File: src/rtl/cpu_controller_pkg.sv
// ----------------------------------------------------------------------------
// cpu_ctrl_pkg
// Shared types and constants for the cpu_controller sequencer.
//   state_t      : seven controller states, 3-bit encoding
//   OP_*         : instruction class opcodes (bits [15:13])
//   ALU_*, MOV_* : sub-operation codes (bits [12:11])
//   NSEL_*       : one-hot register selects toward the instruction decoder
//   VSEL_*       : writeback source selects
//   decode_next  : the state that follows S_DECODE for a given instruction
// ----------------------------------------------------------------------------
package cpu_ctrl_pkg;

  typedef enum logic [2:0] {
    S_WAIT      = 3'd0,
    S_DECODE    = 3'd1,
    S_GET_A     = 3'd2,
    S_GET_B     = 3'd3,
    S_ALU       = 3'd4,
    S_WRITE_REG = 3'd5,
    S_WRITE_IMM = 3'd6
  } state_t;

  localparam logic [2:0] OP_MOV = 3'b110;
  localparam logic [2:0] OP_ALU = 3'b101;

  localparam logic [1:0] ALU_ADD = 2'b00;
  localparam logic [1:0] ALU_CMP = 2'b01;
  localparam logic [1:0] ALU_AND = 2'b10;
  localparam logic [1:0] ALU_MVN = 2'b11;

  localparam logic [1:0] MOV_REG = 2'b00;
  localparam logic [1:0] MOV_IMM = 2'b10;

  localparam logic [2:0] NSEL_NONE = 3'b000;
  localparam logic [2:0] NSEL_RM   = 3'b001;
  localparam logic [2:0] NSEL_RD   = 3'b010;
  localparam logic [2:0] NSEL_RN   = 3'b100;

  localparam logic [1:0] VSEL_C    = 2'b00;
  localparam logic [1:0] VSEL_IMM8 = 2'b10;

  // Instruction dispatch out of S_DECODE. Unsupported encodings fall back to
  // S_WAIT; the controller uses that same result to raise 'illegal', so the
  // legality rule lives in exactly one place.
  function automatic state_t decode_next(input logic [2:0] opcode,
                                         input logic [1:0] op);
    state_t nxt;
    nxt = S_WAIT;
    if (opcode == OP_MOV) begin
      if (op == MOV_IMM)
        nxt = S_WRITE_IMM;
      else if (op == MOV_REG)
        nxt = S_GET_B;
    end else if (opcode == OP_ALU) begin
      if (op == ALU_MVN)
        nxt = S_GET_B;
      else
        nxt = S_GET_A;
    end
    return nxt;
  endfunction

endpackage

File: src/rtl/cpu_controller_if.sv
// ----------------------------------------------------------------------------
// cpu_controller_if
// Bundles the controller's handshake, instruction and datapath-control lines.
//   s, opcode, op      : start request and decoded instruction fields (to ctrl)
//   w                  : controller idle / ready for a new instruction
//   nsel               : register select back to the decoder
//   loada/loadb/loadc  : datapath register loads
//   loads              : status register load
//   asel/bsel          : ALU operand muxes
//   vsel, write        : register file writeback source and enable
//   illegal            : one-cycle pulse for an unsupported instruction
// modport master : the controller (drives every control output)
// modport slave  : the surrounding datapath / top level
// ----------------------------------------------------------------------------
interface cpu_controller_if;

  logic       s;
  logic [2:0] opcode;
  logic [1:0] op;

  logic       w;
  logic [2:0] nsel;
  logic       loada;
  logic       loadb;
  logic       asel;
  logic       bsel;
  logic       loadc;
  logic       loads;
  logic [1:0] vsel;
  logic       write;
  logic       illegal;

  modport master (
    input  s, opcode, op,
    output w, nsel, loada, loadb, asel, bsel, loadc, loads, vsel, write, illegal
  );

  modport slave (
    output s, opcode, op,
    input  w, nsel, loada, loadb, asel, bsel, loadc, loads, vsel, write, illegal
  );

endinterface

File: src/rtl/cpu_controller.sv
// ----------------------------------------------------------------------------
// cpu_controller
// Moore FSM that walks the 16-bit datapath through one instruction at a time.
// Ports:
//   clk   : rising-edge clock
//   reset : asynchronous, active-high; returns to S_WAIT immediately
//   bus   : cpu_controller_if.master (handshake, instruction fields, enables)
// Parameter:
//   STATUS_ON_ALL : 1 = status register also loads for ADD/AND/MVN,
//                   0 = status register loads only for CMP
// ----------------------------------------------------------------------------
module cpu_controller #(
  parameter bit STATUS_ON_ALL = 1'b0
) (
  input  logic              clk,
  input  logic              reset,
  cpu_controller_if.master  bus
);
  import cpu_ctrl_pkg::*;

  state_t     state;
  state_t     state_next;
  logic [2:0] opcode_q;
  logic [1:0] op_q;

  // Latched-instruction classifications used by the S_ALU decode.
  logic is_cmp;
  logic is_mov_reg;
  logic is_mvn;

  assign is_cmp     = (opcode_q == OP_ALU) && (op_q == ALU_CMP);
  assign is_mov_reg = (opcode_q == OP_MOV) && (op_q == MOV_REG);
  assign is_mvn     = (opcode_q == OP_ALU) && (op_q == ALU_MVN);

  // State register and instruction latch. The instruction is captured only on
  // the edge that accepts a start, so the decoder inputs are free to change
  // while the instruction is in flight.
  always_ff @(posedge clk or posedge reset) begin
    if (reset) begin
      state    <= S_WAIT;
      opcode_q <= '0;
      op_q     <= '0;
    end else begin
      state <= state_next;
      if ((state == S_WAIT) && bus.s) begin
        opcode_q <= bus.opcode;
        op_q     <= bus.op;
      end
    end
  end

  // Next-state logic. Every state except S_WAIT lasts exactly one clock, and
  // 's' is only looked at in S_WAIT, so a start request while busy is dropped.
  always_comb begin
    state_next = state;
    case (state)
      S_WAIT:      if (bus.s) state_next = S_DECODE;
      S_DECODE:    state_next = decode_next(opcode_q, op_q);
      S_GET_A:     state_next = S_GET_B;
      S_GET_B:     state_next = S_ALU;
      S_ALU:       state_next = is_cmp ? S_WAIT : S_WRITE_REG;
      S_WRITE_REG: state_next = S_WAIT;
      S_WRITE_IMM: state_next = S_WAIT;
      default:     state_next = S_WAIT;
    endcase
  end

  // Moore output decode from the state and latched instruction only. Because
  // nothing here is registered, an asynchronous reset forces the idle pattern
  // immediately, so an in-flight write cannot complete after reset asserts.
  logic       w_d;
  logic [2:0] nsel_d;
  logic       loada_d;
  logic       loadb_d;
  logic       asel_d;
  logic       loadc_d;
  logic       loads_d;
  logic [1:0] vsel_d;
  logic       write_d;
  logic       illegal_d;

  always_comb begin
    w_d       = 1'b0;
    nsel_d    = NSEL_NONE;
    loada_d   = 1'b0;
    loadb_d   = 1'b0;
    asel_d    = 1'b0;
    loadc_d   = 1'b0;
    loads_d   = 1'b0;
    vsel_d    = VSEL_C;
    write_d   = 1'b0;
    illegal_d = 1'b0;
    case (state)
      S_WAIT: begin
        w_d = 1'b1;
      end
      S_DECODE: begin
        illegal_d = (decode_next(opcode_q, op_q) == S_WAIT);
      end
      S_GET_A: begin
        nsel_d  = NSEL_RN;
        loada_d = 1'b1;
      end
      S_GET_B: begin
        nsel_d  = NSEL_RM;
        loadb_d = 1'b1;
      end
      S_ALU: begin
        // MOV reg and MVN pass only the B operand, so A is forced to zero.
        asel_d = is_mov_reg || is_mvn;
        if (is_cmp) begin
          loads_d = 1'b1;
        end else begin
          loadc_d = 1'b1;
          loads_d = is_mov_reg ? 1'b0 : STATUS_ON_ALL;
        end
      end
      S_WRITE_REG: begin
        nsel_d  = NSEL_RD;
        vsel_d  = VSEL_C;
        write_d = 1'b1;
      end
      S_WRITE_IMM: begin
        nsel_d  = NSEL_RN;
        vsel_d  = VSEL_IMM8;
        write_d = 1'b1;
      end
      default: begin
        w_d = 1'b0;
      end
    endcase
  end

  assign bus.w       = w_d;
  assign bus.nsel    = nsel_d;
  assign bus.loada   = loada_d;
  assign bus.loadb   = loadb_d;
  assign bus.asel    = asel_d;
  assign bus.bsel    = 1'b0;
  assign bus.loadc   = loadc_d;
  assign bus.loads   = loads_d;
  assign bus.vsel    = vsel_d;
  assign bus.write   = write_d;
  assign bus.illegal = illegal_d;

endmodule
File: src/flat_wrapper.sv
// flat-port wrapper written by rule: the top's interface ports become plain ports
module cpu_controller_flat import cpu_ctrl_pkg::*;
#(
  parameter bit STATUS_ON_ALL = 1'b0
)
  (clk, reset, bus_s, bus_opcode, bus_op, bus_w, bus_nsel, bus_loada, bus_loadb, bus_asel, bus_bsel, bus_loadc, bus_loads, bus_vsel, bus_write, bus_illegal);
  cpu_controller_if bus_i ();
  input  logic clk;
  input  logic reset;
  input wire logic [$bits(bus_i.s)-1:0] bus_s;
  input wire logic [$bits(bus_i.opcode)-1:0] bus_opcode;
  input wire logic [$bits(bus_i.op)-1:0] bus_op;
  output wire logic [$bits(bus_i.w)-1:0] bus_w;
  output wire logic [$bits(bus_i.nsel)-1:0] bus_nsel;
  output wire logic [$bits(bus_i.loada)-1:0] bus_loada;
  output wire logic [$bits(bus_i.loadb)-1:0] bus_loadb;
  output wire logic [$bits(bus_i.asel)-1:0] bus_asel;
  output wire logic [$bits(bus_i.bsel)-1:0] bus_bsel;
  output wire logic [$bits(bus_i.loadc)-1:0] bus_loadc;
  output wire logic [$bits(bus_i.loads)-1:0] bus_loads;
  output wire logic [$bits(bus_i.vsel)-1:0] bus_vsel;
  output wire logic [$bits(bus_i.write)-1:0] bus_write;
  output wire logic [$bits(bus_i.illegal)-1:0] bus_illegal;
  assign bus_i.s = bus_s;
  assign bus_i.opcode = bus_opcode;
  assign bus_i.op = bus_op;
  assign bus_w = bus_i.w;
  assign bus_nsel = bus_i.nsel;
  assign bus_loada = bus_i.loada;
  assign bus_loadb = bus_i.loadb;
  assign bus_asel = bus_i.asel;
  assign bus_bsel = bus_i.bsel;
  assign bus_loadc = bus_i.loadc;
  assign bus_loads = bus_i.loads;
  assign bus_vsel = bus_i.vsel;
  assign bus_write = bus_i.write;
  assign bus_illegal = bus_i.illegal;
  cpu_controller #(.STATUS_ON_ALL(STATUS_ON_ALL)) u_core (.clk(clk), .reset(reset), .bus(bus_i));
endmodule
File: config.mk
export PLATFORM = asap7
export DESIGN_NAME = cpu_controller_flat
export DESIGN_NICKNAME = d
export VERILOG_FILES = /design/src/rtl/cpu_controller_pkg.sv /design/src/rtl/cpu_controller_if.sv /design/src/rtl/cpu_controller.sv /design/src/flat_wrapper.sv
export SDC_FILE = /design/constraint.sdc
export NUM_CORES = 1
export LEC_CHECK = 0
export ABC_CLOCK_PERIOD_IN_PS = 330
export BUFFER_PORTS_ARGS = -buffer_cell BUFx2_ASAP7_75t_R
export CAP_MARGIN = 20
export CORE_AREA = 3 3 7.1 7.3
export CORNER = BC
export DETAILED_ROUTE_END_ITERATION = 7
export DIE_AREA = 0 0 10.1 10.3
export PLACE_DENSITY = 0.89
export SYNTH_ARGS = -nofsm -noshare
export SYNTH_HDL_FRONTEND = slang
export SYNTH_SLANG_ARGS = --single-unit
File: constraint.sdc
# times in ps, capacitances in fF
create_clock -name clk -period 330 [get_ports clk]
set_input_delay 49.5 -clock clk [delete_from_list [all_inputs] [get_ports clk]]
set_output_delay 49.5 -clock clk [all_outputs]
set_load 1 [all_outputs]
==> results of run 1 <==
[kinds of logic after synthesis]
| logic type | synth area share |
|---|---|
| buffers and inverters | 0.120 |
| other | 0.0109 |
| and+or+nand+nor | 0.268 |
| AOI/OAI and AO/OA | 0.225 |
| DFF | 0.377 |
[critical path, cell delays in order (launching register included)]
cell and delay [ps]:
DFFASRHQNx1 52, INVx2 10, OR5x1 36, INVx1 8, AND4x1 21, BUFx2 14
[synthesized netlist by cell type]
library cell | n | area share
BUFx3 | 2 | 0.022
TIEHIx1 | 1 | 0.0054
AO21x1 | 6 | 0.065
TIELOx1 | 1 | 0.0054
OR3x2 | 2 | 0.025
NAND2x1 | 3 | 0.033
AND3x1 | 5 | 0.054
INVx2 | 4 | 0.029
AOI21x1 | 1 | 0.014
OR5x1 | 1 | 0.014
DFFASRHQNx1 | 8 | 0.38
OR2x2 | 1 | 0.011
AND4x1 | 5 | 0.063
OAI21x1 | 1 | 0.014
OA211x2 | 1 | 0.014
AO32x1 | 1 | 0.014
BUFx2 | 4 | 0.036
AND2x2 | 3 | 0.033
OA21x2 | 8 | 0.10
INVx1 | 6 | 0.033
NOR3x1 | 1 | 0.020
AND4x2 | 1 | 0.014
[flip-flops by register name, indices dropped and copies added, names as in the netlist]
signal,count
u_core.opcode_q,3
u_core.state,3
u_core.op_q,2
[stage by stage]
| step | area (um^2) | util | total power, mW | worst slack [ps] | instances |
|---|---|---|---|---|---|
| floorplan | 8.40 | - | 0.188 | 159 | 74 |
| global placement | 10.2 | 0.621 | 0.202 | 145 | 117 |
| detailed placement | 10.2 | 0.621 | 0.204 | 142 | 117 |
| CTS | 10.4 | 0.635 | 0.228 | 112 | 120 |
| global route | 10.4 | 0.635 | 0.236 | 106 | 120 |
| finish | 10.4 | 0.635 | 0.227 | 112 | 120 |
[layout make-up]
type / count / area (um^2) / area share
sequential: 8 / 3.03 / 0.291
tie: 10 / 0.437 / 0.0420
clock buffer: 3 / 0.219 / 0.0210
timing repair buffer: 19 / 1.39 / 0.133
tap: 30 / 0.875 / 0.0840
multi-input combinational: 40 / 3.97 / 0.381
inverter: 10 / 0.496 / 0.0476
[worst max-delay path by stage]
stage	cells after the start	start	slack (ps)	end
2_1_floorplan	4	u_core.opcode_q[1]	159	bus_loads
4_1_cts	5	u_core.opcode_q[1]	112	bus_loads
3_3_place_gp	5	u_core.opcode_q[1]	145	bus_loads
3_5_place_dp	5	u_core.opcode_q[1]	142	bus_loads
5_1_grt	5	u_core.opcode_q[1]	106	bus_loads
6_report	5	u_core.opcode_q[1]	112	bus_loads
[layer usage]
layer | vias up | GRT usage | routed length (um)
M6 | 0 | 0 | 0
M1 | 262 | - | -
M3 | 48 | 0.0380 | 77
M5 | 0 | 0.00570 | 2
M7 | - | 0 | 0
M4 | 8 | 0.0303 | 50
M2 | 338 | 0.0410 | 66
[power groups by stage]
stage / sequential, mW / clock, mW / combinational [mW]
after floorplan: 0.0727 / 0 / 0.116
after global placement: 0.0817 / 0 / 0.121
after detailed placement: 0.0821 / 0 / 0.122
after CTS: 0.0814 / 0.0243 / 0.123
after global routing: 0.0827 / 0.0253 / 0.128
final: 0.0814 / 0.0239 / 0.122
==> results.cfg, run 1 <==
[floorplan]
num_io_pins = 22
coreArea_um2 = 16.4
dieHeight_um = 10.3
die_x_um = 10.1
start_util = 0.491
dieArea_um2 = 104
rows = 15

[power]
swShare = 0.409
sequentialPowerShare = 0.359
ir_worst_vdd_uv = 4160
power.switching_uw = 92.8
clkPwrFrac = 0.105
p_int_uw = 134
p_per_area_mw_per_mm2 = 21800
combPwrFrac = 0.536
p_leak_nw = 5.25

[worst_setup_path]
r2r_end = u_core.opcode_q[0]
cp-start-kind = register
r2r_start = u_core.state[1]
path_class = reg -> out
r2r_slack_ps = 167
crit_required_ps = 281
arrival_ps = 168
ff2ff_path_depth = 3
critical_path.endpoint_type = primary output
path_max_fanout = 4

[cells_and_area]
final_cell_mix = BUFx2, OA21x2, DFFASRHQNx1, TIEHIx1
layout_commonest_cell = BUFx2
layout-drive-gt1-share = 0.467
nets = 100
fillers = 99
antenna_cells = 0
syn_to_final_growth_pct = 29.4

[clock_network]
cts_hold_buf = 0
cts-root-buf = BUFx2
cts_max_path_buffers = 2
numClockSinks = 8
insertion_delay_ps = 27
htree_levels = 1
clk_pin_slew_ps = 11
cts_tree = done
numCtsBuffers = 3
cts_setup_buffers = 0
cts-resized-gates = 0

[sta]
hold_viol = 0
fmax_ghz = 4.59
fin_crit_sh = 0.660
slew_headroom = 0.783
min_period_ps = 218
clock_skew_ps = 1.57
slew_viol_final = 0
tightest_slew_ps = 69.3
rsz0062_at_grt = false
hold_slack_ps = 31.6
finalSetupViolCount = 0
final.setup.tns_ps = 0

[run]
cap_violations = 0

[grt]
grt_max_degree = 12
grt.overflow.total = 0
grt_pass1_vias = 633
track_usage = 0.0229
grt_first_pass_wirelength_um = 303

[yosys]
yosysWarnings = 1
seq_area_frac_synth = 0.377
synth_area_um2 = 8.05
syn_area_per_cell_um2 = 0.122
synthesis.instances = 66
synth_cell_types = 22
synth-seq-cells = 8

[placed_design]
place_congestion = 0.481
hpwl_um = 172
port_buffers = 19

[run_status]
status = complete, no violations

[drt]
postRouteAntennaNets = 0
drt_iter0_markers = 17
vias = 656
wire_per_inst_um = 1.64
wl_um = 197
routed_via_density = 5.47
drc_errors = 0
detail_route.first_pass.iterations = 2

[min_path]
hold_class = in -> async
No activity file was read; power rests on OpenSTA's default activity.
==> inputs of run 2 (changes only) <==
ABC_AREA = 1   (was default)
ABC_CLOCK_PERIOD_IN_PS = 180   (was 330)
CORE_AREA = default   (was 3 3 7.1 7.3)
CORE_MARGIN = 3   (was default)
CORE_UTILIZATION = 45   (was default)
DIE_AREA = default   (was 0 0 10.1 10.3)
PLACE_DENSITY = 0.85   (was 0.89)
clock period = 180 ps   (was 330 ps; I/O delays follow)
==> run 2 against run 1 <==
- largest power group unchanged
- worst setup slack got worse by 110 ps
- largest cell class unchanged
- combinational power rose to 2.6 times the previous value
- the flow now finishes with violations (negative setup slack)
- sequential power grew 68%
==> results.cfg, run 2 <==
[run_status]
status = finished with violations
failed_checks = negative setup slack

[clock_network]
numCtsBuffers = 3
cts_max_path_buffers = 2
htree_levels = 1
clk_pin_slew_ps = 12
numClockSinks = 8
insertion_delay_ps = 28
cts-root-buf = BUFx2
cts_tree = done

[drt]
vias = 685
detail_route.first_pass.iterations = 2
postRouteAntennaNets = 0
wl_um = 212
drt_iter0_markers = 6
routed_via_density = 4.82
wire_per_inst_um = 1.49
drc_errors = 0

[power]
p_leak_nw = 7.78
ir_worst_vdd_uv = 8910
p_per_area_mw_per_mm2 = 38300
p_total_uw = 496

[grt]
track_usage = 0.0237
grt_pass1_vias = 648
grt_max_degree = 11
grt_first_pass_wirelength_um = 318
grt.overflow.total = 0

[sta]
min_period_ps = 181
hold_viol = 0
tightest_slew_ps = 49.3
fin_crit_sh = 1.01
hold_slack_ps = 8.02
slew_viol_final = 0
finalSetupViolCount = 3
fmax_ghz = 5.52
clock_skew_ps = 1.29
setup_slack_ps = -1.15
slew_headroom = 0.846
rsz0062_at_grt = true

[cells_and_area]
syn_to_final_growth_pct = 51.8
antenna_cells = 0
layout_commonest_cell = BUFx3
top_regs = u_core.opcode_q (3), u_core.state (3), u_core.op_q (2)
nets = 122
fin_area_um2 = 12.9
layout-drive-gt1-share = 0.446
final_cell_mix = BUFx3, BUFx2, NAND2x1

[floorplan]
coreArea_um2 = 17.5
dieHeight_um = 10.4
start_util = 0.487
die_x_um = 10.4
num_io_pins = 22
rows = 15
dieArea_um2 = 107

[placed_design]
hpwl_um = 182
place_congestion = 0.464
port_buffers = 19
placed_cell_area_um2 = 10.9

[yosys]
syn_area_per_cell_um2 = 0.124
synth_top_area_cell = DFFASRHQNx1
synth_cell_types = 19
synth-seq-cells = 8
synth_top_area_share = 0.356
synth_xor_xnor_area_share = 0
synth_compound_area_frac = 0.169
synth_area_leaders = DFFASRHQNx1, NAND2x1, OAI21x1, AND3x1, NOR2x1
synthesis.instances = 69
yosysWarnings = 1
synth_ff_type = DFFASRHQNx1
synth_comb_area_leader = simple AND/OR/NAND/NOR gates
yosys.area_share.simple = 0.354
yosys.area_share.adder = 0
synth_area_um2 = 8.53
async_flop_share = 1.00
ys_top_cells_by_count = INVx1, NAND2x1, DFFASRHQNx1
seq_area_frac_synth = 0.356

[worst_setup_path]
arrival_ps = 154
ff2ff_path_depth = 6
critPathMaxStageDelay_ps = 52
path_max_fanout = 4
critical_path.endpoint_type = primary output
path_cells = NAND2x1, NOR3x1, OA21x2, BUFx2
crit_required_ps = 153
path_class = reg -> out
slowest_stage = DFFASRHQNx1
cp-start-kind = register

[min_path]
hold_class = in -> async

[run]
cap_violations = 0
run 2: worst paths after layout:
| kind | startpoint | end | slack (ps) |
|---|---|---|---|
| max in group asynchronous | reset | u_core.state[1] | 162 |
| min in group clk | bus_opcode[1] | u_core.opcode_q[1] | 12 |
| hold / removal | reset | u_core.state[2] | 8 |
| setup reg to reg | u_core.state[2] | u_core.opcode_q[2] | 17 |
| hold reg to reg | u_core.op_q[1] | u_core.op_q[1] | 52 |
| setup / recovery | u_core.op_q[0] | bus_asel | -1 |
run 2: final cells by class:
cell class                      count  area (um^2)
Fill cell                         110         4.55
Sequential cell                     8         3.03
Inverter                           10        0.467
Clock buffer                        3        0.219
Tie cell                           10        0.437
Tap cell                           30        0.875
Multi-Input combinational cell     44         4.86
Timing Repair Buffer               37         3.06
run 2: metal layers:
metal  wire length [um]  GRT usage  vias up
M7                    0          0        -
M2                   66     0.0400      343
M5                   13     0.0126        0
M4                   34     0.0217       11
M6                    0          0        0
M1                    -          -      290
M3                   97     0.0432       41
run 2: cell families after synthesis:
group           Yosys count
other cells               2
buf+inv                  15
flops                     8
compound gates           13
simple gates             31
run 2: what timing repair did:
action                                  in CTS  in global routing
setup buffers                               10                  5
pin swaps                                    6                  6
endpoints found under the setup margin       7                 10
hold buffers                                 0                  0
gates cloned                                 0                  0
hold endpoints to repair                     0                  0
gates resized for setup                      4                  6
run 2: stage by stage:
stage | setup TNS [ps] | worst slack [ps] | util | instances
floorplan | 0 | 27.0 | - | 77
global placement | 0 | 20.6 | 0.623 | 124
detailed placement | 0 | 19.7 | 0.623 | 124
CTS | -6.78 | -5.05 | 0.698 | 137
global route | -25.1 | -7.15 | 0.740 | 142
finish | -3.08 | -1.15 | 0.740 | 142
run 2: power by group:
part	internal (mW)	switching [mW]	total, mW
clock	0.0224	0.0233	0.0457
sequential	0.103	0.0339	0.137
combinational	0.153	0.161	0.314
run 2: worst max-delay path: cells and delay by family (launching register included):
kind | cells | cell delay [ps]
buf+inv | 1 | 14
simple gates | 2 | 41
flops | 1 | 52
compound gates | 1 | 19
==> inputs of run 3 (changes only) <==
CELL_PAD_IN_SITES_DETAIL_PLACEMENT = 2   (was default)
CELL_PAD_IN_SITES_GLOBAL_PLACEMENT = 2   (was default)
CORE_ASPECT_RATIO = 1.4   (was default)
CORE_UTILIZATION = 27   (was 45)
PLACE_DENSITY = 0.84   (was 0.85)
SLEW_MARGIN = 0   (was default)
==> run 3 against run 2 <==
- the run still ends with negative setup slack unresolved
- clock skew is 0.28 ps higher
- fmax is 2.7% lower
- worst hold slack better by 1.2 ps
- first-iteration DRC count is 67% lower
- register-to-register slack worse by 2 ps
- sequential share of layout area is 0.48 points higher
- wire length is 13% higher
- clock-buffer cell count stayed put
- largest cell class unchanged
- largest power group unchanged
==> results.cfg, run 3 (same netlist as run 2, synthesis figures left out) <==
[run_status]
status = finished with violations
failed_checks = negative setup slack

[grt]
grt_pass1_vias = 750
grt_first_pass_wirelength_um = 373
grt.overflow.total = 0
track_usage = 0.0223
grt_max_degree = 11

[drt]
drt_iter0_markers = 2
wire_per_inst_um = 1.57
drc_errors = 0
vias = 659
postRouteAntennaNets = 0
detail_route.first_pass.iterations = 2
routed_via_density = 4.31
wl_um = 240

[sta]
slew_headroom = 0.838
tightest_slew_ps = 51.7
fin_crit_sh = 1.03
finalSetupViolCount = 2
setup_slack_ps = -6.09
slew_viol_final = 0
fmax_ghz = 5.37
min_period_ps = 186
clock_skew_ps = 1.57
rsz0062_at_grt = true
hold_slack_ps = 9.26
hold_viol = 0
final.setup.tns_ps = -6.53

[floorplan]
start_util = 0.292
dieArea_um2 = 136
dieHeight_um = 12.7
die_x_um = 10.8
coreArea_um2 = 29.2
num_io_pins = 22
rows = 23

[power]
p_int_uw = 253
ir_worst_vdd_uv = 9030
sequentialPowerShare = 0.301
power.switching_uw = 205
p_total_uw = 458
p_per_area_mw_per_mm2 = 36100
clkPwrFrac = 0.098
combPwrFrac = 0.602
p_leak_nw = 6.87
swShare = 0.449

[worst_setup_path]
cp-start-kind = register
path_class = reg -> out
r2r_start = u_core.state[0]
ff2ff_path_depth = 5
path_max_fanout = 3
crit_required_ps = 153
r2r_slack_ps = 15
critical_path.endpoint_type = primary output
r2r_end = u_core.op_q[1]
arrival_ps = 159

[clock_network]
htree_levels = 1
cts-root-buf = BUFx2
numClockSinks = 8
clk_pin_slew_ps = 12
cts_hold_buf = 0
numCtsBuffers = 3
cts_tree = done
insertion_delay_ps = 28
cts_max_path_buffers = 2

[placed_design]
port_buffers = 19
dp_slack_ps = 18.1
place_congestion = 0.440
place_inst = 140
hpwl_um = 206
placed_cell_area_um2 = 11.4

[min_path]
hold_class = in -> async

[cells_and_area]
final_cell_mix = BUFx3, BUFx2, NAND2x1
nets = 117
antenna_cells = 0
fin_util = 0.435
layout_commonest_cell = BUFx3
syn_to_final_growth_pct = 48.7
fin_cells = 153
fin_area_um2 = 12.7
layout-drive-gt1-share = 0.402
top_regs = u_core.opcode_q (3), u_core.state (3), u_core.op_q (2)

[run]
cap_violations = 0
==> run 3: changes by cell type in the layout (fill, tap and decap cells not counted) <==
cell	previous run	this run
BUFx2	19	17
NAND3x2	2	0
NAND3x1	0	2
BUFx3	20	18
BUFx6f	1	0
==> run 3: worst max path at each step <==
stage,depth (start not counted),to,startpoint
after floorplan,3,bus_loads,u_core.state[2]
after global placement,5,bus_asel,u_core.opcode_q[0]
after detailed placement,5,bus_asel,u_core.opcode_q[0]
after CTS,5,bus_asel,u_core.opcode_q[0]
after global routing,5,bus_asel,u_core.opcode_q[0]
final,5,bus_asel,u_core.opcode_q[0]
==> run 3: layout make-up <==
type | instances | area [um^2]
fill | 226 | 16.5
multi-input combinational | 44 | 4.59
sequential | 8 | 3.03
timing repair buffer | 32 | 2.60
tap | 46 | 1.34
inverter | 10 | 0.467
tie | 10 | 0.437
clock buffer | 3 | 0.219
==> run 3: power by group through the flow <==
| stage | logic, mW | clock network, mW | registers, mW |
|---|---|---|---|
| floorplan | 0.179 | 0 | 0.144 |
| global placement | 0.215 | 0 | 0.147 |
| detailed placement | 0.220 | 0 | 0.148 |
| CTS | 0.276 | 0.0465 | 0.137 |
| global route | 0.292 | 0.0481 | 0.140 |
| finish | 0.276 | 0.0448 | 0.138 |
==> run 3: layer usage <==
| layer | global-route usage | vias up | wire length, um |
|---|---|---|---|
| M1 | - | 282 | - |
| M3 | 0.0451 | 25 | 113 |
| M4 | 0.0219 | 9 | 39 |
| M5 | 0.00783 | 0 | 8 |
| M6 | 0 | 0 | 0 |
| M2 | 0.0347 | 343 | 78 |
| M7 | 0 | - | 0 |
==> run 3: critical path, cell delays in order, from the launching register on <==
cell,delay (ps)
DFFASRHQNx1,49
NOR2x1,20
NAND2x1,18
NOR2x1,12
OA21x2,18
BUFx3,13
==> run 3: what timing repair did <==
item	CTS	global route
hold endpoints to repair	0	0
pin swaps	3	3
resized for setup	7	3
setup buffers	9	1
gates cloned	0	0
endpoints found under the setup margin	8	10
